Note: the PDK is modified. The flow below ran on ASAP7 with modified .lib files, in which the cells' delays, pin capacitances and power were randomly rescaled. The results are therefore not those of the original ASAP7. The other PDK files (.lef, .gds, wire RC) are unchanged.

===== src/rtl/load_store_unit.sv =====
// rtl/load_store_unit.sv - byte/half/word load-store unit with read-modify-write sub-word stores
module load_store_unit #(
    parameter int MEM_DEPTH_LOG2 = 8
) (
    input  logic        clk,
    input  logic        reset,
    input  logic        req,
    input  logic        is_store,
    input  logic [2:0]  mem_op,
    input  logic [31:0] addr,
    input  logic [31:0] wdata,
    output logic        ready,
    output logic        done,
    output logic [31:0] load_data,
    output logic        fault,
    output logic        mem_read,
    output logic        mem_write,
    output logic [31:0] mem_addr,
    output logic [31:0] mem_wdata,
    input  logic [31:0] mem_rdata
);

    typedef enum logic [2:0] {
        S_IDLE,
        S_RD,
        S_RD_WAIT,
        S_WR,
        S_DONE
    } state_t;

    state_t      state_q, state_d;
    logic        is_store_q, is_store_d;
    logic [2:0]  mem_op_q, mem_op_d;
    logic [31:0] addr_q, addr_d;
    logic [31:0] mem_wdata_q, mem_wdata_d;
    logic [31:0] load_data_q, load_data_d;
    logic        fault_q, fault_d;

    logic        op_illegal, misaligned, out_of_range;
    logic [4:0]  lane_shift;
    logic [31:0] rd_shifted, lane_mask, merged, extended;

    // Request screening works on the live inputs so the verdict is ready at the accepting edge.
    always_comb begin
        op_illegal = 1'b0;
        misaligned = 1'b0;
        if (is_store) begin
            op_illegal = mem_op[2] | (mem_op[1:0] == 2'b11);
        end else begin
            op_illegal = (mem_op[1:0] == 2'b11) | (mem_op[2:1] == 2'b11);
        end
        if (mem_op[1:0] == 2'b01) begin
            misaligned = addr[0];
        end else if (mem_op[1:0] == 2'b10) begin
            misaligned = (addr[1:0] != 2'b00);
        end
        out_of_range = ((addr[31:2] >> MEM_DEPTH_LOG2) != 30'd0);
    end

    // Halfword lanes are 2-byte aligned, so the byte shift serves both sizes.
    always_comb begin
        lane_shift = {addr_q[1:0], 3'b000};
        rd_shifted = mem_rdata >> lane_shift;
        lane_mask  = (mem_op_q[1:0] == 2'b00) ? (32'h0000_00FF << lane_shift)
                                              : (32'h0000_FFFF << lane_shift);
        merged     = (mem_rdata & ~lane_mask) | ((mem_wdata_q << lane_shift) & lane_mask);
        case (mem_op_q)
            3'b000:  extended = {{24{rd_shifted[7]}}, rd_shifted[7:0]};
            3'b001:  extended = {{16{rd_shifted[15]}}, rd_shifted[15:0]};
            3'b100:  extended = {24'd0, rd_shifted[7:0]};
            3'b101:  extended = {16'd0, rd_shifted[15:0]};
            default: extended = mem_rdata;
        endcase
    end

    always_comb begin
        state_d     = state_q;
        is_store_d  = is_store_q;
        mem_op_d    = mem_op_q;
        addr_d      = addr_q;
        mem_wdata_d = mem_wdata_q;
        load_data_d = load_data_q;
        fault_d     = fault_q;
        case (state_q)
            S_IDLE: begin
                if (req) begin
                    is_store_d  = is_store;
                    mem_op_d    = mem_op;
                    addr_d      = addr;
                    mem_wdata_d = wdata;
                    if (op_illegal || misaligned || out_of_range) begin
                        fault_d = 1'b1;
                        state_d = S_DONE;
                    end else if (is_store && mem_op == 3'b010) begin
                        state_d = S_WR;
                    end else begin
                        state_d = S_RD;
                    end
                end
            end
            S_RD: begin
                state_d = S_RD_WAIT;
            end
            S_RD_WAIT: begin
                if (is_store_q) begin
                    mem_wdata_d = merged;
                    state_d     = S_WR;
                end else begin
                    load_data_d = extended;
                    state_d     = S_DONE;
                end
            end
            S_WR: begin
                state_d = S_DONE;
            end
            S_DONE: begin
                fault_d = 1'b0;
                state_d = S_IDLE;
            end
            default: begin
                state_d = S_IDLE;
            end
        endcase
    end

    always_ff @(posedge clk or negedge reset) begin
        if (!reset) begin
            state_q     <= S_IDLE;
            is_store_q  <= 1'b0;
            mem_op_q    <= 3'b000;
            addr_q      <= 32'd0;
            mem_wdata_q <= 32'd0;
            load_data_q <= 32'd0;
            fault_q     <= 1'b0;
        end else begin
            state_q     <= state_d;
            is_store_q  <= is_store_d;
            mem_op_q    <= mem_op_d;
            addr_q      <= addr_d;
            mem_wdata_q <= mem_wdata_d;
            load_data_q <= load_data_d;
            fault_q     <= fault_d;
        end
    end

    assign ready     = (state_q == S_IDLE);
    assign done      = (state_q == S_DONE);
    assign fault     = (state_q == S_DONE) & fault_q;
    assign mem_read  = (state_q == S_RD);
    assign mem_write = (state_q == S_WR);
    assign load_data = load_data_q;
    assign mem_addr  = (state_q != S_IDLE) ? {2'b00, addr_q[31:2]} : 32'd0;
    assign mem_wdata = (state_q != S_IDLE) ? mem_wdata_q : 32'd0;

endmodule


===== config.mk =====
export PLATFORM = asap7
export DESIGN_NAME = load_store_unit
export DESIGN_NICKNAME = d
export VERILOG_FILES = /design/src/rtl/load_store_unit.sv
export SDC_FILE = /design/constraint.sdc
export NUM_CORES = 1
export LEC_CHECK = 0
export BUFFER_PORTS_ARGS = -buffer_cell BUFx2_ASAP7_75t_R
export CAP_MARGIN = 20
export CORE_MARGIN = 0.75
export CORE_UTILIZATION = 50
export CORNER = WC
export CTS_BUF_LIST = BUFx4_ASAP7_75t_R BUFx8_ASAP7_75t_R
export CTS_CLUSTER_SIZE = 16
export DETAILED_ROUTE_END_ITERATION = 10
export GPL_TIMING_DRIVEN = 0
export PLACE_DENSITY = 0.77
export SLEW_MARGIN = 20
export SYNTH_ARGS = -nofsm -noshare
export SYNTH_HDL_FRONTEND = slang
export SYNTH_SLANG_ARGS = --single-unit
export WC_NLDM_LIB_FILES = /design/modified/asap7sc7p5t_AO_RVT_SS_nldm_211120.lib /design/modified/asap7sc7p5t_INVBUF_RVT_SS_nldm_220122.lib /design/modified/asap7sc7p5t_OA_RVT_SS_nldm_211120.lib /design/modified/asap7sc7p5t_SIMPLE_RVT_SS_nldm_211120.lib /design/modified/asap7sc7p5t_SEQ_RVT_SS_nldm_220123.lib

===== constraint.sdc =====
# times in ps, capacitances in fF
create_clock -name clk -period 680 [get_ports clk]
set_input_delay 34 -clock clk [delete_from_list [all_inputs] [get_ports clk]]
set_output_delay 34 -clock clk [all_outputs]
set_load 2 [all_outputs]

===== asap7_excerpts/config.mk =====
# From asap7/config.mk (excerpt)
# The design's config.mk overrides what is set with ?=.
export DONT_USE_CELLS          = *x1p*_ASAP7* *xp*_ASAP7*
export DONT_USE_CELLS          += SDF* ICG*
export IO_PLACER_H             ?= M4
export IO_PLACER_V             ?= M5
export MIN_ROUTING_LAYER       ?= M2
export MIN_CLK_ROUTING_LAYER   ?= M4
export MAX_ROUTING_LAYER       ?= M7

===== asap7_excerpts/tech.lef =====
# From asap7/lef/asap7_tech_1x_201209.lef (excerpt)
LAYER M1
  TYPE ROUTING ;
  DIRECTION VERTICAL ;
  PITCH 0.036 ;
  WIDTH 0.018 ;
END M1
LAYER M2
  TYPE ROUTING ;
  DIRECTION HORIZONTAL ;
  WIDTH 0.018 ;
  PITCH 0.045 0.036 ;
END M2
LAYER M3
  TYPE ROUTING ;
  DIRECTION VERTICAL ;
  PITCH 0.036 ;
  WIDTH 0.018 ;
END M3
LAYER M4
  TYPE ROUTING ;
  DIRECTION HORIZONTAL ;
  PITCH 0.048 ;
  WIDTH 0.024 ;
END M4
LAYER M5
  TYPE ROUTING ;
  DIRECTION VERTICAL ;
  PITCH 0.048 ;
  WIDTH 0.024 ;
END M5
LAYER M6
  TYPE ROUTING ;
  DIRECTION HORIZONTAL ;
  PITCH 0.064 ;
  WIDTH 0.032 ;
END M6
LAYER M7
  TYPE ROUTING ;
  DIRECTION VERTICAL ;
  PITCH 0.064 ;
  WIDTH 0.032 ;
  TYPE ROUTING ;
  DIRECTION VERTICAL ;
END M7
# From asap7/lef/asap7sc7p5t_28_R_1x_220121a.lef (excerpt)
SITE asap7sc7p5t
  CLASS CORE ;
  SIZE 0.054 BY 0.270 ;
END asap7sc7p5t

===== asap7_excerpts/setRC.tcl =====
# From asap7/setRC.tcl (excerpt)
# kohm/um and fF/um, for estimates until the routed wires are extracted.
set_layer_rc -layer M2 -resistance 4.62311E-02 -capacitance 1.84542E-01
set_layer_rc -layer M3 -resistance 3.63251E-02 -capacitance 1.53955E-01
set_layer_rc -layer M4 -resistance 2.03083E-02 -capacitance 1.89434E-01
set_layer_rc -layer M5 -resistance 1.93005E-02 -capacitance 1.71593E-01
set_layer_rc -layer M6 -resistance 1.18619E-02 -capacitance 1.76146E-01
set_layer_rc -layer M7 -resistance 1.25311E-02 -capacitance 1.47030E-01
set_wire_rc -signal -resistance 3.23151E-02 -capacitance 1.73323E-01
set_wire_rc -clock -resistance 5.13971E-02 -capacitance 1.44549E-01

===== asap7_excerpts/modified/cells.lib =====
/* Modified .lib (not the original ASAP7 values) */
/* An excerpt, not the whole library; the values are the modified ones that the flow read. Cells:
   for some kinds of gate, the type with the most total area after synthesis of run 1. It also
   covers part of the worst setup path after layout of run 1. Some of that path's arcs have their
   delay table, with only the index points near the path's slews and loads. The other tables are
   samples, cut to their first index points. Units and nominal conditions, the same in each file,
   are given once. Everything else is left out. */
/* /design/modified/asap7sc7p5t_AO_RVT_SS_nldm_211120.lib (modified) */
library (asap7sc7p5t_AO_RVT_SS_nldm_211120) {
  delay_model : table_lookup;
  capacitive_load_unit (1,ff);
  leakage_power_unit : "1pW";
  time_unit : "1ps";
  voltage_unit : "1V";
  nom_voltage : 0.63;
  lu_table_template (delay_template_7x7_x1) {
    variable_1 : input_net_transition;
    variable_2 : total_output_net_capacitance;
  }
  power_lut_template (power_template_7x7_x1) {
    variable_1 : input_transition_time;
    variable_2 : total_output_net_capacitance;
  }
  cell (AO21x1_ASAP7_75t_R) {
    area : 0.08748;
    leakage_power () {
      value : 845.652;
    }
    pin (Y) {
      direction : output;
      function : "(A1 * A2) + (B)";
      max_capacitance : 46.08;
      timing () {
        related_pin : "A1";
        timing_sense : positive_unate;
        timing_type : combinational;
        cell_rise (delay_template_7x7_x1) {
          index_1 ("5, 10");
          index_2 ("0.72, 1.44");
          values ( \
            "19.6243, 23.8002", \
            "20.6286, 24.807" \
          );
        }
      }
      internal_power () {
        related_pin : "B";
        when : "(!A1 * !A2)";
        rise_power (power_template_7x7_x1) {
          index_1 ("5, 10");
          index_2 ("0.72, 1.44");
          values ( \
            "0.0842187, 0.0869815", \
            "0.0817792, 0.0846489" \
          );
        }
      }
    }
    pin (A1) {
      direction : input;
      capacitance : 0.442475;
      rise_capacitance : 0.442475;
      fall_capacitance : 0.436072;
    }
    pin (A2) {
      direction : input;
      capacitance : 0.454297;
      rise_capacitance : 0.454092;
      fall_capacitance : 0.454297;
    }
    pin (B) {
      direction : input;
      capacitance : 0.455061;
      rise_capacitance : 0.451793;
      fall_capacitance : 0.455061;
    }
  }
}
/* /design/modified/asap7sc7p5t_INVBUF_RVT_SS_nldm_220122.lib (modified) */
library (asap7sc7p5t_INVBUF_RVT_SS_nldm_211120) {
  lu_table_template (delay_template_7x7_x1) {
    variable_1 : input_net_transition;
    variable_2 : total_output_net_capacitance;
  }
  cell (BUFx2_ASAP7_75t_R) {
    area : 0.0729;
    leakage_power () {
      value : 1584.16;
    }
    pin (Y) {
      direction : output;
      function : "A";
      max_capacitance : 92.16;
      timing () {
        related_pin : "A";
        timing_sense : positive_unate;
        timing_type : combinational;
        cell_rise (delay_template_7x7_x1) {
          index_1 ("10, 20, 40, 80, 160");
          index_2 ("5.76, 11.52, 23.04");
          values ( \
            "28.4189, 41.3658, 66.8189", \
            "30.9395, 43.8357, 69.3664", \
            "35.6553, 48.4936, 74.0308", \
            "42.8778, 55.8066, 81.2599", \
            "52.8448, 65.8515, 91.2994" \
          );
        }
        cell_fall (delay_template_7x7_x1) {
          index_1 ("40, 80");
          index_2 ("1.44, 2.88");
          values ( \
            "27.5925, 30.8054", \
            "35.2494, 38.6752" \
          );
        }
      }
    }
    pin (A) {
      direction : input;
      capacitance : 0.4052;
      rise_capacitance : 0.4052;
      fall_capacitance : 0.4051;
    }
  }
  cell (INVx1_ASAP7_75t_R) {
    area : 0.04374;
    leakage_power () {
      value : 792.017;
    }
    pin (Y) {
      direction : output;
      function : "!A";
      max_capacitance : 46.08;
      timing () {
        related_pin : "A";
        timing_sense : negative_unate;
        timing_type : combinational;
        cell_rise (delay_template_7x7_x1) {
          index_1 ("5, 10");
          index_2 ("0.72, 1.44, 2.88");
          values ( \
            "7.15394, 10.5288, 17.1927", \
            "8.42796, 11.8261, 18.4976" \
          );
        }
      }
    }
    pin (A) {
      direction : input;
      capacitance : 0.503526;
      rise_capacitance : 0.503526;
      fall_capacitance : 0.502957;
    }
  }
}
/* /design/modified/asap7sc7p5t_OA_RVT_SS_nldm_211120.lib (modified) */
library (asap7sc7p5t_OA_RVT_SS_nldm_211120) {
  lu_table_template (delay_template_7x7_x1) {
    variable_1 : input_net_transition;
    variable_2 : total_output_net_capacitance;
  }
  cell (OAI22x1_ASAP7_75t_R) {
    area : 0.1458;
    leakage_power () {
      value : 2216.4;
    }
    pin (Y) {
      direction : output;
      function : "(!A1 * !A2) + (!B1 * !B2)";
      max_capacitance : 46.08;
      timing () {
        related_pin : "A1";
        timing_sense : negative_unate;
        timing_type : combinational;
        cell_rise (delay_template_7x7_x1) {
          index_1 ("5, 10");
          index_2 ("0.72, 1.44");
          values ( \
            "13.2296, 17.3236", \
            "14.2547, 18.3932" \
          );
        }
      }
    }
    pin (A1) {
      direction : input;
      capacitance : 1.15406;
      rise_capacitance : 1.14484;
      fall_capacitance : 1.15406;
    }
    pin (A2) {
      direction : input;
      capacitance : 1.316;
      rise_capacitance : 1.316;
      fall_capacitance : 1.31365;
    }
    pin (B1) {
      direction : input;
      capacitance : 1.0532;
      rise_capacitance : 1.0532;
      fall_capacitance : 1.05027;
    }
    pin (B2) {
      direction : input;
      capacitance : 1.21501;
      rise_capacitance : 1.21501;
      fall_capacitance : 1.20209;
    }
  }
}
/* /design/modified/asap7sc7p5t_SIMPLE_RVT_SS_nldm_211120.lib (modified) */
library (asap7sc7p5t_SIMPLE_RVT_SS_nldm_211120) {
  lu_table_template (delay_template_7x7_x1) {
    variable_1 : input_net_transition;
    variable_2 : total_output_net_capacitance;
  }
  power_lut_template (power_template_7x7_x1) {
    variable_1 : input_transition_time;
    variable_2 : total_output_net_capacitance;
  }
  cell (AND3x1_ASAP7_75t_R) {
    area : 0.08748;
    leakage_power () {
      value : 753.9;
    }
    pin (Y) {
      direction : output;
      function : "(A * B * C)";
      max_capacitance : 46.08;
      timing () {
        related_pin : "B";
        timing_sense : positive_unate;
        timing_type : combinational;
        cell_rise (delay_template_7x7_x1) {
          index_1 ("20, 40, 80");
          index_2 ("0.72, 1.44, 2.88, 5.76");
          values ( \
            "33.6253, 38.9125, 48.1419, 65.2122", \
            "37.8713, 43.1298, 52.3445, 69.4375", \
            "44.7509, 50.2314, 59.6589, 76.8772" \
          );
        }
      }
    }
    pin (A) {
      direction : input;
      capacitance : 0.609021;
      rise_capacitance : 0.607221;
      fall_capacitance : 0.609021;
    }
    pin (B) {
      direction : input;
      capacitance : 0.567358;
      rise_capacitance : 0.567358;
      fall_capacitance : 0.557202;
    }
    pin (C) {
      direction : input;
      capacitance : 0.566481;
      rise_capacitance : 0.566481;
      fall_capacitance : 0.554363;
    }
  }
  cell (NAND2x1_ASAP7_75t_R) {
    area : 0.08748;
    leakage_power () {
      value : 815.92;
    }
    pin (Y) {
      direction : output;
      function : "(!A) + (!B)";
      max_capacitance : 46.08;
      timing () {
        related_pin : "A";
        timing_sense : negative_unate;
        timing_type : combinational;
        cell_rise (delay_template_7x7_x1) {
          index_1 ("5, 10, 20");
          index_2 ("0.72, 1.44");
          values ( \
            "11.926, 15.7076", \
            "13.236, 17.05", \
            "16.0545, 19.8454" \
          );
        }
      }
    }
    pin (A) {
      direction : input;
      capacitance : 0.952646;
      rise_capacitance : 0.952646;
      fall_capacitance : 0.919193;
    }
    pin (B) {
      direction : input;
      capacitance : 0.952177;
      rise_capacitance : 0.952083;
      fall_capacitance : 0.952177;
    }
  }
  cell (NOR2x1_ASAP7_75t_R) {
    area : 0.08748;
    leakage_power () {
      value : 1054.97;
    }
    pin (Y) {
      direction : output;
      function : "(!A * !B)";
      max_capacitance : 46.08;
      timing () {
        related_pin : "B";
        timing_sense : negative_unate;
        timing_type : combinational;
        cell_fall (delay_template_7x7_x1) {
          index_1 ("20, 40, 80");
          index_2 ("0.72, 1.44");
          values ( \
            "19.9425, 24.8725", \
            "26.571, 33.2842", \
            "35.9831, 45.4347" \
          );
        }
      }
      internal_power () {
        related_pin : "B";
        rise_power (power_template_7x7_x1) {
          index_1 ("5, 10, 20");
          index_2 ("0.72, 1.44");
          values ( \
            "0.103857, 0.105368", \
            "0.101072, 0.102885", \
            "0.0988256, 0.100301" \
          );
        }
      }
    }
    pin (A) {
      direction : input;
      capacitance : 0.73336;
      rise_capacitance : 0.712212;
      fall_capacitance : 0.73336;
    }
    pin (B) {
      direction : input;
      capacitance : 0.74541;
      rise_capacitance : 0.74541;
      fall_capacitance : 0.744066;
    }
  }
  cell (OR3x1_ASAP7_75t_R) {
    area : 0.08748;
    leakage_power () {
      value : 901.305;
    }
    pin (Y) {
      direction : output;
      function : "(A) + (B) + (C)";
      max_capacitance : 46.08;
      timing () {
        related_pin : "A";
        timing_sense : positive_unate;
        timing_type : combinational;
        cell_rise (delay_template_7x7_x1) {
          index_1 ("5, 10");
          index_2 ("0.72, 1.44");
          values ( \
            "15.4006, 19.3022", \
            "16.7968, 20.7175" \
          );
        }
      }
    }
    pin (A) {
      direction : input;
      capacitance : 0.653523;
      rise_capacitance : 0.653523;
      fall_capacitance : 0.652642;
    }
    pin (B) {
      direction : input;
      capacitance : 0.607975;
      rise_capacitance : 0.600128;
      fall_capacitance : 0.607975;
    }
    pin (C) {
      direction : input;
      capacitance : 0.608595;
      rise_capacitance : 0.597963;
      fall_capacitance : 0.608595;
    }
  }
  cell (TIEHIx1_ASAP7_75t_R) {
    area : 0.04374;
    leakage_power () {
      value : 1.02695;
    }
    pin (H) {
      direction : output;
      function : "1";
    }
  }
}
/* /design/modified/asap7sc7p5t_SEQ_RVT_SS_nldm_220123.lib (modified) */
library (asap7sc7p5t_SEQ_RVT_SS_nldm_220123) {
  lu_table_template (delay_template_7x7) {
    variable_1 : input_net_transition;
    variable_2 : total_output_net_capacitance;
  }
  power_lut_template (passive_power_template_7x1) {
    variable_1 : input_transition_time;
  }
  cell (DFFASRHQNx1_ASAP7_75t_R) {
    area : 0.37908;
    leakage_power () {
      value : 4444.87;
    }
    pin (QN) {
      direction : output;
      function : "IQN";
      max_capacitance : 46.08;
      timing () {
        related_pin : "CLK";
        timing_sense : non_unate;
        timing_type : rising_edge;
        cell_rise (delay_template_7x7) {
          index_1 ("10, 20, 40, 80");
          index_2 ("1.44, 2.88, 5.76");
          values ( \
            "62.341, 72.1804, 88.4694", \
            "65.061, 74.9017, 91.1909", \
            "70.114, 79.9525, 96.2476", \
            "78.0706, 87.911, 104.206" \
          );
        }
      }
    }
    pin (CLK) {
      direction : input;
      capacitance : 0.347186;
      rise_capacitance : 0.347186;
      fall_capacitance : 0.346717;
      internal_power () {
        when : "(!D * !RESETN * !SETN * !QN)";
        rise_power (passive_power_template_7x1) {
          index_1 ("5, 10");
          values ( \
            "0.152833, 0.151701" \
          );
        }
      }
    }
    pin (D) {
      direction : input;
      capacitance : 0.422249;
      rise_capacitance : 0.422249;
      fall_capacitance : 0.417354;
    }
    pin (RESETN) {
      direction : input;
      capacitance : 0.56322;
      rise_capacitance : 0.56322;
      fall_capacitance : 0.560853;
    }
    pin (SETN) {
      direction : input;
      capacitance : 0.821128;
      rise_capacitance : 0.821128;
      fall_capacitance : 0.82072;
    }
    ff (IQN,IQNN) {
      clear : "!SETN";
      clocked_on : "CLK";
      next_state : "!D";
      preset : "!RESETN";
    }
  }
}

The following results are with the modified .lib, not the original.
# Yosys cells after proc, flatten, opt, wreduce, memory -nomap -nowiden
# Index checks and enable logic that the tools add are counted.
[word_totals] out_inout_bits=101 elab_cells=67 input_bits=103 reg_bits=104
[classes] n_eq_ne=15 bitwise_logic=8 n_mux=18 n_reduce_logical=15 shifts=4
[op_table] cell="$mux W32" count=4
[op_table] cell="$pmux W32 S4" count=1
[op_table] cell="$and A32 B32 Y32" count=2
[op_table] cell="$pmux W32 S2" count=1
[op_table] cell="$not A32 Y32" count=1
[op_table] cell="$or A32 B32 Y32" count=1
[op_table] cell="$shl A16 B5 Y32 const A" count=1
[op_table] cell="$shl A32 B5 Y32" count=1
[op_table] cell="$shl A8 B5 Y32 const A" count=1
[op_table] cell="$shr A32 B5 Y16" count=1
[op_table] cell="$mux W30" count=1
[op_table] cell="$reduce_bool A30 Y1" count=1
[op_table] cell="$pmux W3 S4" count=1
[op_table] cell="$eq A3 B2 Y1 const B" count=3
[op_table] cell="$eq A3 B3 Y1 const B" count=3
[op_table] cell="$mux W3" count=3
[op_table] cell="$eq A2 B2 Y1 const B" count=3
[op_table] cell="$eq A3 B1 Y1 const B" count=2
[op_table] cell="$logic_not A3 Y1" count=2
[op_table] cell="$reduce_and A3 Y1" count=2
[op_table] cell="$reduce_bool A2 Y1" count=3
[op_table] cell="$mux W1" count=5
[op_table] cell="$ne A2 B2 Y1 const B" count=2
[op_table] cell="$reduce_and A2 Y1" count=2
[op_table] cell="other kinds (11)" count=13

# Longest topological paths before layout
# Gate-level depths: netlist of run 1.
[logic_depth] ltp_word=8 mapped_depth=9 ltp_nobuf=5

# Worst setup path before layout of run 1
# OpenSTA, ideal clock, no wires.
[synth_timing] kind="flip-flop to flip-flop" from="register state_q[1]" to="register load_data_q[21] (netlist: load_data[21])" setup_slack_ps=362.4 required_ps=656.4 period_less_slack_ps=317.6 path_buffers=1 setup_ps=23.6 arrival_ps=294.0 stages_incl_launch_ff=7 cell_sequence="DFFASRHQNx1 > INVx1 > AND3x4 > AND3x1 > AND4x2 > BUFx6f > OR3x2"
[synth_via] elab_chain_cells=2
[synth_lines] element="start, declared" line="31" text="state_t state_q, state_d;"
[synth_lines] element="start signal, assigned" line="136" text="state_q <= state_d;"
[synth_lines] element="$eq A3 B2 Y1" line="84" text="case (state_q)"
[synth_lines] element="$reduce_and A2 Y1 (no line)"
[synth_lines] element="end signal, assigned" line="141" text="load_data_q <= load_data_d;"
[synth_lines] element="end, declared" line="36" text="logic [31:0] load_data_q, load_data_d;"
# Every way passes these cells.
# A chain may end at the register's enable or synchronous reset.

# Worst setup path in the final report of run 1
[layout_timing] from="register state_q[0]" to="output port mem_wdata[1]"
[layout_via] elab_chain_cells=2
[layout_lines] element="$reduce_bool A3 Y1" line="153" text="assign mem_wdata = (state_q != S_IDLE) ? mem_wdata_q : 32'd0;"
[layout_lines] element="$mux W32" line="153"
[layout_lines] element="end, declared" line="19" text="output logic [31:0] mem_wdata,"
# Every way passes these cells.

# The excerpt's cells in the synthesized netlist of run 1
[synth_cell_usage] cell="DFFASRHQNx1" count=104 total_area_um2=39.424
[synth_cell_usage] cell="NOR2x1" count=129 total_area_um2=11.285
[synth_cell_usage] cell="AO21x1" count=67 total_area_um2=5.861
[synth_cell_usage] cell="AND3x1" count=45 total_area_um2=3.937
[synth_cell_usage] cell="BUFx2" count=54 total_area_um2=3.937
[synth_cell_usage] cell="INVx1" count=66 total_area_um2=2.887
[synth_cell_usage] cell="OR3x1" count=26 total_area_um2=2.274
[synth_cell_usage] cell="OAI22x1" count=14 total_area_um2=2.041
[synth_cell_usage] cell="NAND2x1" count=15 total_area_um2=1.312
[synth_cell_usage] cell="TIEHIx1" count=1 total_area_um2=0.044
[synth_cell_usage] cell="other types (29)" count=188 total_area_um2=22.570
[synth_cell_usage] cell="all cells" count=709 total_area_um2=95.572

# Slew, load and delay along the final worst setup path of run 1
# Loads are pin plus wire capacitance. Wire resistance can move a delay away from a plain table lookup.
[layout_path_start] kind="flip-flop to output port" launch_clk_at_ps=62.0
[layout_path_arcs] cell="DFFASRHQNx1" arc="CLK -> QN" edges="rise -> rise" wire_delay_in_ps=0.0 input_slew_ps=29.0 load_fF=4.17 cell_delay_ps=84.3
[layout_path_arcs] cell="AND3x1" arc="B -> Y" edges="rise -> rise" wire_delay_in_ps=0.2 input_slew_ps=59.9 load_fF=2.10 cell_delay_ps=50.9
[layout_path_arcs] cell="BUFx2" arc="A -> Y" edges="rise -> rise" wire_delay_in_ps=0.1 input_slew_ps=36.2 load_fF=9.03 cell_delay_ps=41.2
[layout_path_arcs] cell="BUFx2" arc="A -> Y" edges="rise -> rise" wire_delay_in_ps=0.8 input_slew_ps=50.7 load_fF=11.57 cell_delay_ps=48.8
[layout_path_arcs] cell="NOR2x1" arc="B -> Y" edges="rise -> fall" wire_delay_in_ps=0.7 input_slew_ps=64.7 load_fF=1.39 cell_delay_ps=40.1
[layout_path_arcs] cell="BUFx2" arc="A -> Y" edges="fall -> fall" wire_delay_in_ps=0.3 input_slew_ps=40.3 load_fF=2.22 cell_delay_ps=29.3
[layout_path_end] arrival_ps=359.0 required_ps=646.0 setup_slack_ps=287.0

The following results are with the modified .lib, not the original.
==> results.ini, run 1 <==
[global_routing]
grt_max_degree = 41
grt_usage_pct = 13.5
gr-total-overflow = 0
grt_pass1_wl_mm = 3.92
grt_pass1_vias = 7740

[route]
wirelength_mm = 2.55
drc_errors = 0
wl_m3_mm = 1.16
routedWlPerCell_um = 2.15
via_count = 8194
firstDrtPassIters = 4
via_per_inst = 6.90
wl_m2_um = 882
ant_nets = 0
routed-wl-m4_um = 347
drtIter0Drc = 240

[timing]
setup_viol = 0
fmax_ghz = 2.54
tns_ps = 0
holdWs_ps = 6.66
worst_slack_ps = 287
drv_slew = 0
rsz0062_at_grt = false
timing.final.crit_period_ps = 393
skew_ps = 5.60
max-slew-margin-rel_pct = 61.7
fin_crit_sh_pct = 57.8
tightestPinTransition_ps = 122
hold_viol = 0

[setup_path]
crit_arrival_ps = 359
cp-start-kind = flop
r2r.worst_path.cells = 6
required_ps = 646
end_kind = output pin
worstSetupPathType = flop to output pin
cp_max_fo = 10

[yosys]
yosysWarnings = 1
yosysTopAreaCell = DFFASRHQNx1
synth_cell_types = 39
async_flop_share_pct = 100
yosysMostFrequentCell = NOR2x1
avgSynthCellArea_um2 = 0.135
synth_ff_type = DFFASRHQNx1
synth_top_area_share_pct = 41.3
ys_seq_area_share_pct = 41.3
ys_ff_latch = 104
postSynthCellCount = 709
synth_common_cells = NOR2x1 (129), DFFASRHQNx1 (104), AO21x1 (67), INVx1 (66), BUFx2 (54)
netlist_area_um2 = 95.6
synth_area_leaders = DFFASRHQNx1 (41%), NOR2x1 (12%), AO21x1 (6.1%), AND3x1 (4.1%), BUFx2 (4.1%)

[min_path]
hold_path_class = input port to flop
worstHoldPathCells = 3

[floorplanning]
pin_count = 204
core_area_um2 = 186
die_y_um = 15.3
die_w_um = 15.3
fp.dieArea_um2 = 235
start_util_pct = 51.4
placementRows = 50

[finish]
n_antenna_cell = 0
syn_to_final_growth_pct = 29.9
nets = 1186
drive_gt1_share_pct = 40.1
n_fill_cell = 1076
utilization_pct = 66.8
stdcell_count = 1188

[placed_design]
placement.io_buffers = 201
gp_congestion = 0.621
post-place-ws_ps = 335
placed_cells = 1116
dpl.hpwl_mm = 2.00

[clock_tree]
cts_setup_buffers = 0
ctsHoldBuffers = 56
clk_latency_ps = 63
cts_tree = done
post_cts_resized = 0
clockBufferDepth = 2
cts_root_buf = BUFx4
cts_buffers = 9
htreeDepth = 3
clk_pin_slew_ps = 29
clock_sinks = 104

[run]
cap_viol_max_count = 0

[outcome]
run_status = complete, no violations

[power]
p_leak_nw = 1080
power_density_mw_per_mm2 = 5080
ir_worst_vdd_mv = 1.58

[placed cells by master (no fill, tap or decap), drive strengths merged, types with 4 or more instances in the layout]
cell and count:
AO21 67, OAI22 14, INV 74, NAND2 16
AND3 48, AO221 20, AOI22 25, OR4 4
BUF 337, AO22 11, OA21 15, OR3 36
OA211 7, OAI21 10, NOR2 131, DFFASRHQN 104
TIEHI 104, AOI211 7, OA222 7, AND2 39
[layer usage]
layer | track usage (%) | vias up | part of all wire, %
M4 | 3.43 | 150 | 14
M7 | 0 | - | 0
M6 | 0 | 0 | 0
M2 | 32.0 | 4322 | 35
M5 | 5.64 | 0 | 6.5
M3 | 25.4 | 673 | 45
M1 | - | 3049 | -
[stage by stage]
step / cell area (µm²) / total power, W
2_1_floorplan: 100 / 0.000478
3_3_place_gp: 118 / 0.000563
3_5_place_dp: 118 / 0.000567
4_1_cts: 124 / 0.000630
5_1_grt: 124 / 0.000660
6_report: 124 / 0.000631
[where the power goes]
part | internal [W] | switching [W] | total [W]
clock network | 0.0000164 | 0.0000428 | 0.0000593
registers | 0.000140 | 0.0000452 | 0.000186
logic | 0.000157 | 0.000228 | 0.000385
total | 0.000314 | 0.000316 | 0.000631
[state kept, by name, summed over array words and instances, names as in the netlist]
register	cells
mem_op_q	3
is_store_q	1
state_q	3
mem_wdata_q	32
fault_q	1
addr_q	32
load_data	32
[final cells by class]
type                       instances  area, µm²  area share [%]
timing repair buffer             259       19.4            15.6
tap                              100       2.92            2.35
inverter                          68       3.00            2.42
clock buffer                       9      0.919           0.740
multi-input combinational        466       47.5            38.3
buffer                            69       5.51            4.44
sequential                       104       39.4            31.7
tie                              106       4.64            3.73
clock inverter                     7      0.831           0.669
[path summary, 6_finish.rpt]
check | startpoint | to | slack (ps)
min in group asynchronous | reset | load_data[11]$_DFFE_PN0P_ | 13
worst max register to register | state_q[1]$_DFFE_PN0P_ | load_data[25]$_DFFE_PN0P_ | 327
worst min-delay path | addr[5] | addr_q[5]$_DFFE_PN0P_ | 7
worst max-delay path | state_q[0]$_DFFE_PN0P_ | mem_wdata[1] | 287
worst min register to register | load_data[14]$_DFFE_PN0P_ | load_data[14]$_DFFE_PN0P_ | 58
max in group asynchronous | reset | addr_q[4]$_DFFE_PN0P_ | 613
[worst max-delay path: stages (launching register included)]
cell	delay (ps)
DFFASRHQNx1	84
AND3x1	51
BUFx2	41
BUFx2	49
NOR2x1	40
BUFx2	29
[logic make-up after synthesis]
kind of cell	after synthesis	share of synthesized area (%)
other	2	0.0915
flip-flops	104	41.3
AO/OA/AOI/OAI	186	23.4
buffers and inverters	137	8.91
AND/OR/NAND/NOR	280	26.3
Note: power is estimated with default switching activity, not from simulation.
==> inputs of run 2 (changes only) <==
- ABC_AREA: not set -> 1
- clock period: 680 -> 397 ps (I/O delays scaled with it)
The following results are with the modified .lib, not the original.
==> results.ini, run 2 <==
[outcome]
run_status = complete, no violations  ; unchanged

[power]
p_leak_nw = 1160  ; was 1080 nW
power_density_mw_per_mm2 = 8730  ; was 5080 mW/mm²
ir_worst_vdd_mv = 2.87  ; was 1.58 mV

[route]
via_count = 8556  ; was 8194
ant_nets = 0  ; unchanged
wirelength_mm = 2.61  ; was 2.55 mm
firstDrtPassIters = 4  ; unchanged
routedWlPerCell_um = 1.96  ; was 2.15 µm
drc_errors = 0  ; unchanged
via_per_inst = 6.43  ; was 6.90
drtIter0Drc = 126  ; was 240

[global_routing]
gr-total-overflow = 0  ; unchanged
grt_pass1_vias = 8320  ; was 7740
grt_max_degree = 42  ; was 41
grt_pass1_wl_mm = 4.09  ; was 3.92 mm
grt_usage_pct = 13.3  ; was 13.5%

[finish]
syn_to_final_growth_pct = 34.3  ; was 29.9%
nets = 1328  ; was 1186
final_common_cell = BUFx2  ; unchanged
drive_gt1_share_pct = 42.0  ; was 40.1%
stdcell_count = 1331  ; was 1188
fin_area_um2 = 132  ; was 124 µm²
n_antenna_cell = 0  ; unchanged
utilization_pct = 68.5  ; was 66.8%
layout_common_cells = BUFx2 (362), INVx1 (143), DFFASRHQNx1 (104), TIEHIx1 (104), AO21x1 (101)  ; was BUFx2 (310), NOR2x1 (129), DFFASRHQNx1 (104), TIEHIx1 (104), AO21x1 (67)

[timing]
rsz0062_at_grt = false  ; unchanged
holdWs_ps = 2.05  ; was 6.66 ps
drv_slew = 0  ; unchanged
max-slew-margin-rel_pct = 69.6  ; was 61.7%
hold_viol = 0  ; unchanged
fin_crit_sh_pct = 95.7
timing.final.crit_period_ps = 380
fmax_ghz = 2.63
setup_viol = 0  ; unchanged
skew_ps = 4.48  ; was 5.60 ps
tns_ps = 0  ; unchanged
tightestPinTransition_ps = 97.1  ; was 122 ps

[setup_path]
cp_max_fo = 10  ; unchanged
slowest_delay_ps = 86  ; was 84 ps
cp-start-kind = flop  ; unchanged
crit_buf_inv = 4  ; was 3
crit_arrival_ps = 360  ; was 359 ps
r2r-start = state_q[0]$_DFFE_PN0P_  ; was state_q[1]$_DFFE_PN0P_
worstSetupPathType = flop to output pin  ; unchanged
crit_family = buffers and inverters  ; unchanged
r2r.worst_path.cells = 10  ; was 6
crit_top_cell = BUFx2  ; unchanged
r2r_end = mem_wdata_q[5]$_DFFE_PN0P_  ; was load_data[25]$_DFFE_PN0P_
reg2reg_setup_slack_ps = 57  ; was 327 ps
slowest_stage = DFFASRHQNx1  ; unchanged
crit_path_cell_trace = NAND2x2 -> INVx2 -> NAND2x1 -> BUFx3 -> BUFx2 -> AND2x2 -> BUFx2  ; was AND3x1 -> BUFx2 -> BUFx2 -> NOR2x1 -> BUFx2
required_ps = 377  ; was 646 ps
worstSetupStartpoint = state_q[0]$_DFFE_PN0P_  ; unchanged
end_kind = output pin  ; unchanged

[yosys]
synth_common_cells = INVx1 (144), DFFASRHQNx1 (104), AO21x1 (101), NOR2x1 (64), AND2x2 (58)  ; was NOR2x1 (129), DFFASRHQNx1 (104), AO21x1 (67), INVx1 (66), BUFx2 (54)
netlist_area_um2 = 98.7  ; was 95.6 µm²
yosysWarnings = 1  ; unchanged
synth_ff_type = DFFASRHQNx1  ; unchanged
async_flop_share_pct = 100  ; unchanged
postSynthCellCount = 777  ; was 709
ys_seq_area_share_pct = 40.0  ; was 41.3%
synth_area_leaders = DFFASRHQNx1 (40%), AO21x1 (9.0%), AOI22x1 (6.9%), INVx1 (6.4%), NOR2x1 (5.7%)  ; was DFFASRHQNx1 (41%), NOR2x1 (12%), AO21x1 (6.1%), AND3x1 (4.1%), BUFx2 (4.1%)
synth_cell_types = 31  ; was 39
ys_ff_latch = 104  ; unchanged
yosysMostFrequentCell = INVx1  ; was NOR2x1
avgSynthCellArea_um2 = 0.127  ; was 0.135 µm²
yosysTopAreaCell = DFFASRHQNx1  ; unchanged
synth_top_area_share_pct = 40.0  ; was 41.3%

[floorplanning]
core_area_um2 = 193  ; was 186 µm²
pin_count = 204  ; unchanged
fp.dieArea_um2 = 242  ; was 235 µm²
die_y_um = 15.5  ; was 15.3 µm
start_util_pct = 51.0  ; was 51.4%
die_w_um = 15.5  ; was 15.3 µm
placementRows = 51  ; was 50

[min_path]
hold_start = wdata[23]  ; was addr[5]
hold_path_class = input port to flop  ; unchanged
hold-path-endpoint = mem_wdata_q[23]$_DFFE_PN0P_  ; was addr_q[5]$_DFFE_PN0P_
worstHoldPathCells = 4  ; was 3

[clock_tree]
cts_buffers = 9  ; unchanged
cts_tree = done  ; unchanged
cts_setup_buffers = 0  ; unchanged
clockBufferDepth = 2  ; unchanged
clock_sinks = 104  ; unchanged
clk_pin_slew_ps = 27  ; was 29 ps
clk_latency_ps = 62  ; was 63 ps
htreeDepth = 3  ; unchanged
cts_root_buf = BUFx4  ; unchanged

[placed_design]
placement.io_buffers = 201  ; unchanged
placed_cells = 1186  ; was 1116
dpl.hpwl_mm = 2.00  ; about the same
gp_congestion = 0.572  ; was 0.621
postPlaceCellArea_um2 = 122  ; was 118 µm²

[run]
cap_viol_max_count = 0  ; unchanged

[run 2: cell count changes in the layout (fill, tap and decap cells not counted), sizes merged, moves of 27 or more]
cell   change
INV       +85
BUF       +54
NAND2     +28
OR3       -32
NOR2      -66
AND3      -39
OA21      +27
AO21      +35
AOI21     +42
[run 2: how the worst max path moves through the flow]
stage | endpoint | cells past startpoint
floorplan | mem_wdata_q[4]$_DFFE_PN0P_ | 11
global placement | mem_wdata_q[4]$_DFFE_PN0P_ | 10
detailed placement | mem_wdata_q[5]$_DFFE_PN0P_ | 10
CTS | mem_wdata[7] | 7
global route | mem_wdata[7] | 7
finish | mem_wdata[7] | 7
[run 2: logic make-up (layout without fill, tap and decap cells)]
logic type | count (synthesis) | in the layout | synth area share (%)
other | 2 | 106 | 0.0887
AND/OR/NAND/NOR | 188 | 188 | 17.3
flip-flops | 104 | 104 | 40.0
AO/OA/AOI/OAI | 281 | 281 | 31.5
buffers and inverters | 202 | 550 | 11.1
[run 2: area by class of cell]
class / instances / area, µm²
multi-input combinational: 469 / 48.2
tie: 106 / 4.64
tap: 102 / 2.97
clock inverter: 5 / 0.365
sequential: 104 / 39.4
timing repair buffer: 333 / 24.8
inverter: 154 / 6.93
clock buffer: 10 / 1.09
fill: 1065 / 60.8
buffer: 48 / 4.11
[run 2: routing by layer]
metal	up-vias	track usage (%)	share of wire (%)	wire (µm)
M3	632	28.5	51	1330
M5	0	3.95	4.0	105
M2	4508	28.2	33	869
M4	120	3.89	12	305
M6	0	0	0	0
M1	3296	-	-	-
M7	-	0	0	0
[run 2: tightest hold or removal path, delay by kind of cell]
kind	cells	cell delay [ps]
buf+inv	2	23
compound gates	2	40
[run 2: metrics by stage]
stage,power (W),worst slack (ps)
CTS,0.00115,5.00
global route,0.00121,3.11
floorplan,0.000879,82.8
global placement,0.00103,63.9
detailed placement,0.00104,61.1
finish,0.00116,17.3
[run 2: timing repair]
| action | 4_1_cts | 5_1_grt |
|---|---|---|
| gates resized for setup | 1 | 2 |
| hold buffers | 128 | 2 |
| setup endpoints to repair | 1 | 10 |
| endpoints found under the hold margin | 91 | 2 |
[run 2: power by group]
group / switching (W) / internal (W)
registers: 0.0000693 / 0.000270
logic: 0.000434 / 0.000285
clock network: 0.0000688 / 0.0000290
total: 0.000572 / 0.000583
==> inputs of run 3 (changes only) <==
- HOLD_SLACK_MARGIN: not set -> 8.0
The following results are with the modified .lib, not the original.
==> results.ini, run 3 (synthesis results as in run 2) <==
[global_routing]
grt_pass1_wl_mm = 4.14  ; was 4.09 mm
grt_max_degree = 42  ; unchanged
grt_usage_pct = 13.4  ; was 13.3%
gr-total-overflow = 0  ; unchanged
grt_pass1_vias = 8481  ; was 8320

[finish]
fin_area_um2 = 135  ; was 132 µm²
final_common_cell = BUFx2  ; unchanged
syn_to_final_growth_pct = 36.7  ; was 34.3%
n_fill_cell = 1047  ; was 1065
layout_common_cells = BUFx2 (396), INVx1 (143), DFFASRHQNx1 (104), TIEHIx1 (104), AO21x1 (101)  ; was BUFx2 (362), INVx1 (143), DFFASRHQNx1 (104), TIEHIx1 (104), AO21x1 (101)
drive_gt1_share_pct = 43.5  ; was 42.0%
nets = 1361  ; was 1328
n_antenna_cell = 0  ; unchanged

[timing]
drv_slew = 0  ; unchanged
timing.final.crit_period_ps = 382  ; was 380 ps
tightestPinTransition_ps = 106  ; was 97.1 ps
fin_crit_sh_pct = 96.2  ; was 95.7%
fmax_ghz = 2.62  ; was 2.63 GHz
holdWs_ps = 10.2  ; was 2.05 ps
max-slew-margin-rel_pct = 66.8  ; was 69.6%
hold_viol = 0  ; unchanged
tns_ps = 0  ; unchanged
rsz0062_at_grt = false  ; unchanged
setup_viol = 0  ; unchanged
skew_ps = 4.53  ; was 4.48 ps

[power]
power_density_mw_per_mm2 = 8620  ; was 8730 mW/mm²
p_leak_nw = 1190  ; was 1160 nW
ir_worst_vdd_mv = 3.16  ; was 2.87 mV

[clock_tree]
clock_sinks = 104  ; unchanged
cts_buffers = 9  ; unchanged
cts_setup_buffers = 0  ; unchanged
clk_pin_slew_ps = 28  ; was 27 ps
clockBufferDepth = 2  ; unchanged
htreeDepth = 3  ; unchanged
cts_tree = done  ; unchanged
cts_root_buf = BUFx4  ; unchanged
clk_latency_ps = 63  ; was 62 ps

[placed_design]
placement.io_buffers = 201  ; unchanged
gp_congestion = 0.572  ; unchanged
dpl.hpwl_mm = 2.00  ; unchanged
postPlaceCellArea_um2 = 122  ; unchanged

[route]
ant_nets = 0  ; unchanged
wirelength_mm = 2.66  ; was 2.61 mm
routedWlPerCell_um = 1.95  ; was 1.96 µm
firstDrtPassIters = 4  ; unchanged
via_count = 8770  ; was 8556
via_per_inst = 6.43  ; about the same
drtIter0Drc = 131  ; was 126
drc_errors = 0  ; unchanged

[setup_path]
crit_arrival_ps = 362  ; was 360 ps
worstSetupPathType = flop to output pin  ; unchanged
end_kind = output pin  ; unchanged
cp-start-kind = flop  ; unchanged
required_ps = 377  ; about the same
cp_max_fo = 10  ; unchanged

[floorplanning]
start_util_pct = 51.0  ; unchanged
placementRows = 51  ; unchanged
fp.dieArea_um2 = 242  ; unchanged
die_w_um = 15.5  ; unchanged
die_y_um = 15.5  ; unchanged
pin_count = 204  ; unchanged
core_area_um2 = 193  ; unchanged

[run]
cap_viol_max_count = 0  ; unchanged

[outcome]
run_status = complete, no violations  ; unchanged

[min_path]
hold_path_class = input port to asynchronous set/reset pin  ; was input port to flop

## run 3: layer usage
metal	part of all wire (%)	up-vias	global-route usage, %	wire length (µm)
M7	0	-	0	0
M6	0	0	0	0
M5	3.6	0	3.58	95
M4	11	124	3.55	303
M3	52	688	29.2	1370
M2	33	4596	28.6	890
M1	-	3362	-	-
## run 3: layout make-up
cell class / instances / area (µm²) / area share, %
repair buffers: 367 / 27.3 / 20.2
clock inverters: 5 / 0.365 / 0.270
multi-input cells: 469 / 48.2 / 35.7
well taps: 102 / 2.97 / 2.21
clock buffers: 10 / 1.09 / 0.811
inverters: 154 / 6.93 / 5.13
tie cells: 106 / 4.64 / 3.44
flip-flops and latches: 104 / 39.4 / 29.2
plain buffers: 47 / 4.02 / 2.98
## run 3: critical path, stage by stage, from the launching register on
cell,delay [ps]
DFFASRHQNx1,86
NAND2x2,28
INVx2,14
NAND2x1,30
BUFx3,38
BUFx2,41
AND2x2,37
BUFx2,21
## run 3: per-stage QoR
| step | utilization [%] | setup WS, ps | cells | power, W |
|---|---|---|---|---|
| 2_1_floorplan | - | 82.8 | 881 | 0.000879 |
| 3_3_place_gp | 62.5 | 63.9 | 1184 | 0.00103 |
| 3_5_place_dp | 62.9 | 61.1 | 1186 | 0.00104 |
| 4_1_cts | 69.4 | 5.00 | 1354 | 0.00115 |
| 5_1_grt | 69.8 | 2.61 | 1364 | 0.00122 |
| 6_report | 69.8 | 15.2 | 1364 | 0.00116 |
## run 3: worst paths after layout
| check | start | to | slack [ps] | depth (start not counted) |
|---|---|---|---|---|
| min reg2reg | load_data[21]$_DFFE_PN0P_ | load_data[21]$_DFFE_PN0P_ | 58 | 1 |
| max reg2reg | state_q[2]$_DFFE_PN0P_ | load_data[15]$_DFFE_PN0P_ | 45 | 9 |
| max | state_q[0]$_DFFE_PN0P_ | mem_wdata[7] | 15 | 7 |
| min | reset | mem_op_q[0]$_DFFE_PN0P_ | 10 | 5 |
| max in group asynchronous | reset | mem_wdata_q[13]$_DFFE_PN0P_ | 336 | 6 |
| min in group clk | mem_rdata[28] | load_data[28]$_DFFE_PN0P_ | 11 | 4 |
## run 3: timing repair
item	in CTS	in global routing
gates resized for setup	1	1
hold endpoints to repair	151	12
setup endpoints to repair	1	11
hold buffers	153	11
## run 3: report_power, final
| group | leakage, nW | internal, W | switching, W |
|---|---|---|---|
| logic | 870 | 0.000287 | 0.000438 |
| registers | 294 | 0.000270 | 0.0000700 |
| clock network | 21.2 | 0.0000290 | 0.0000686 |
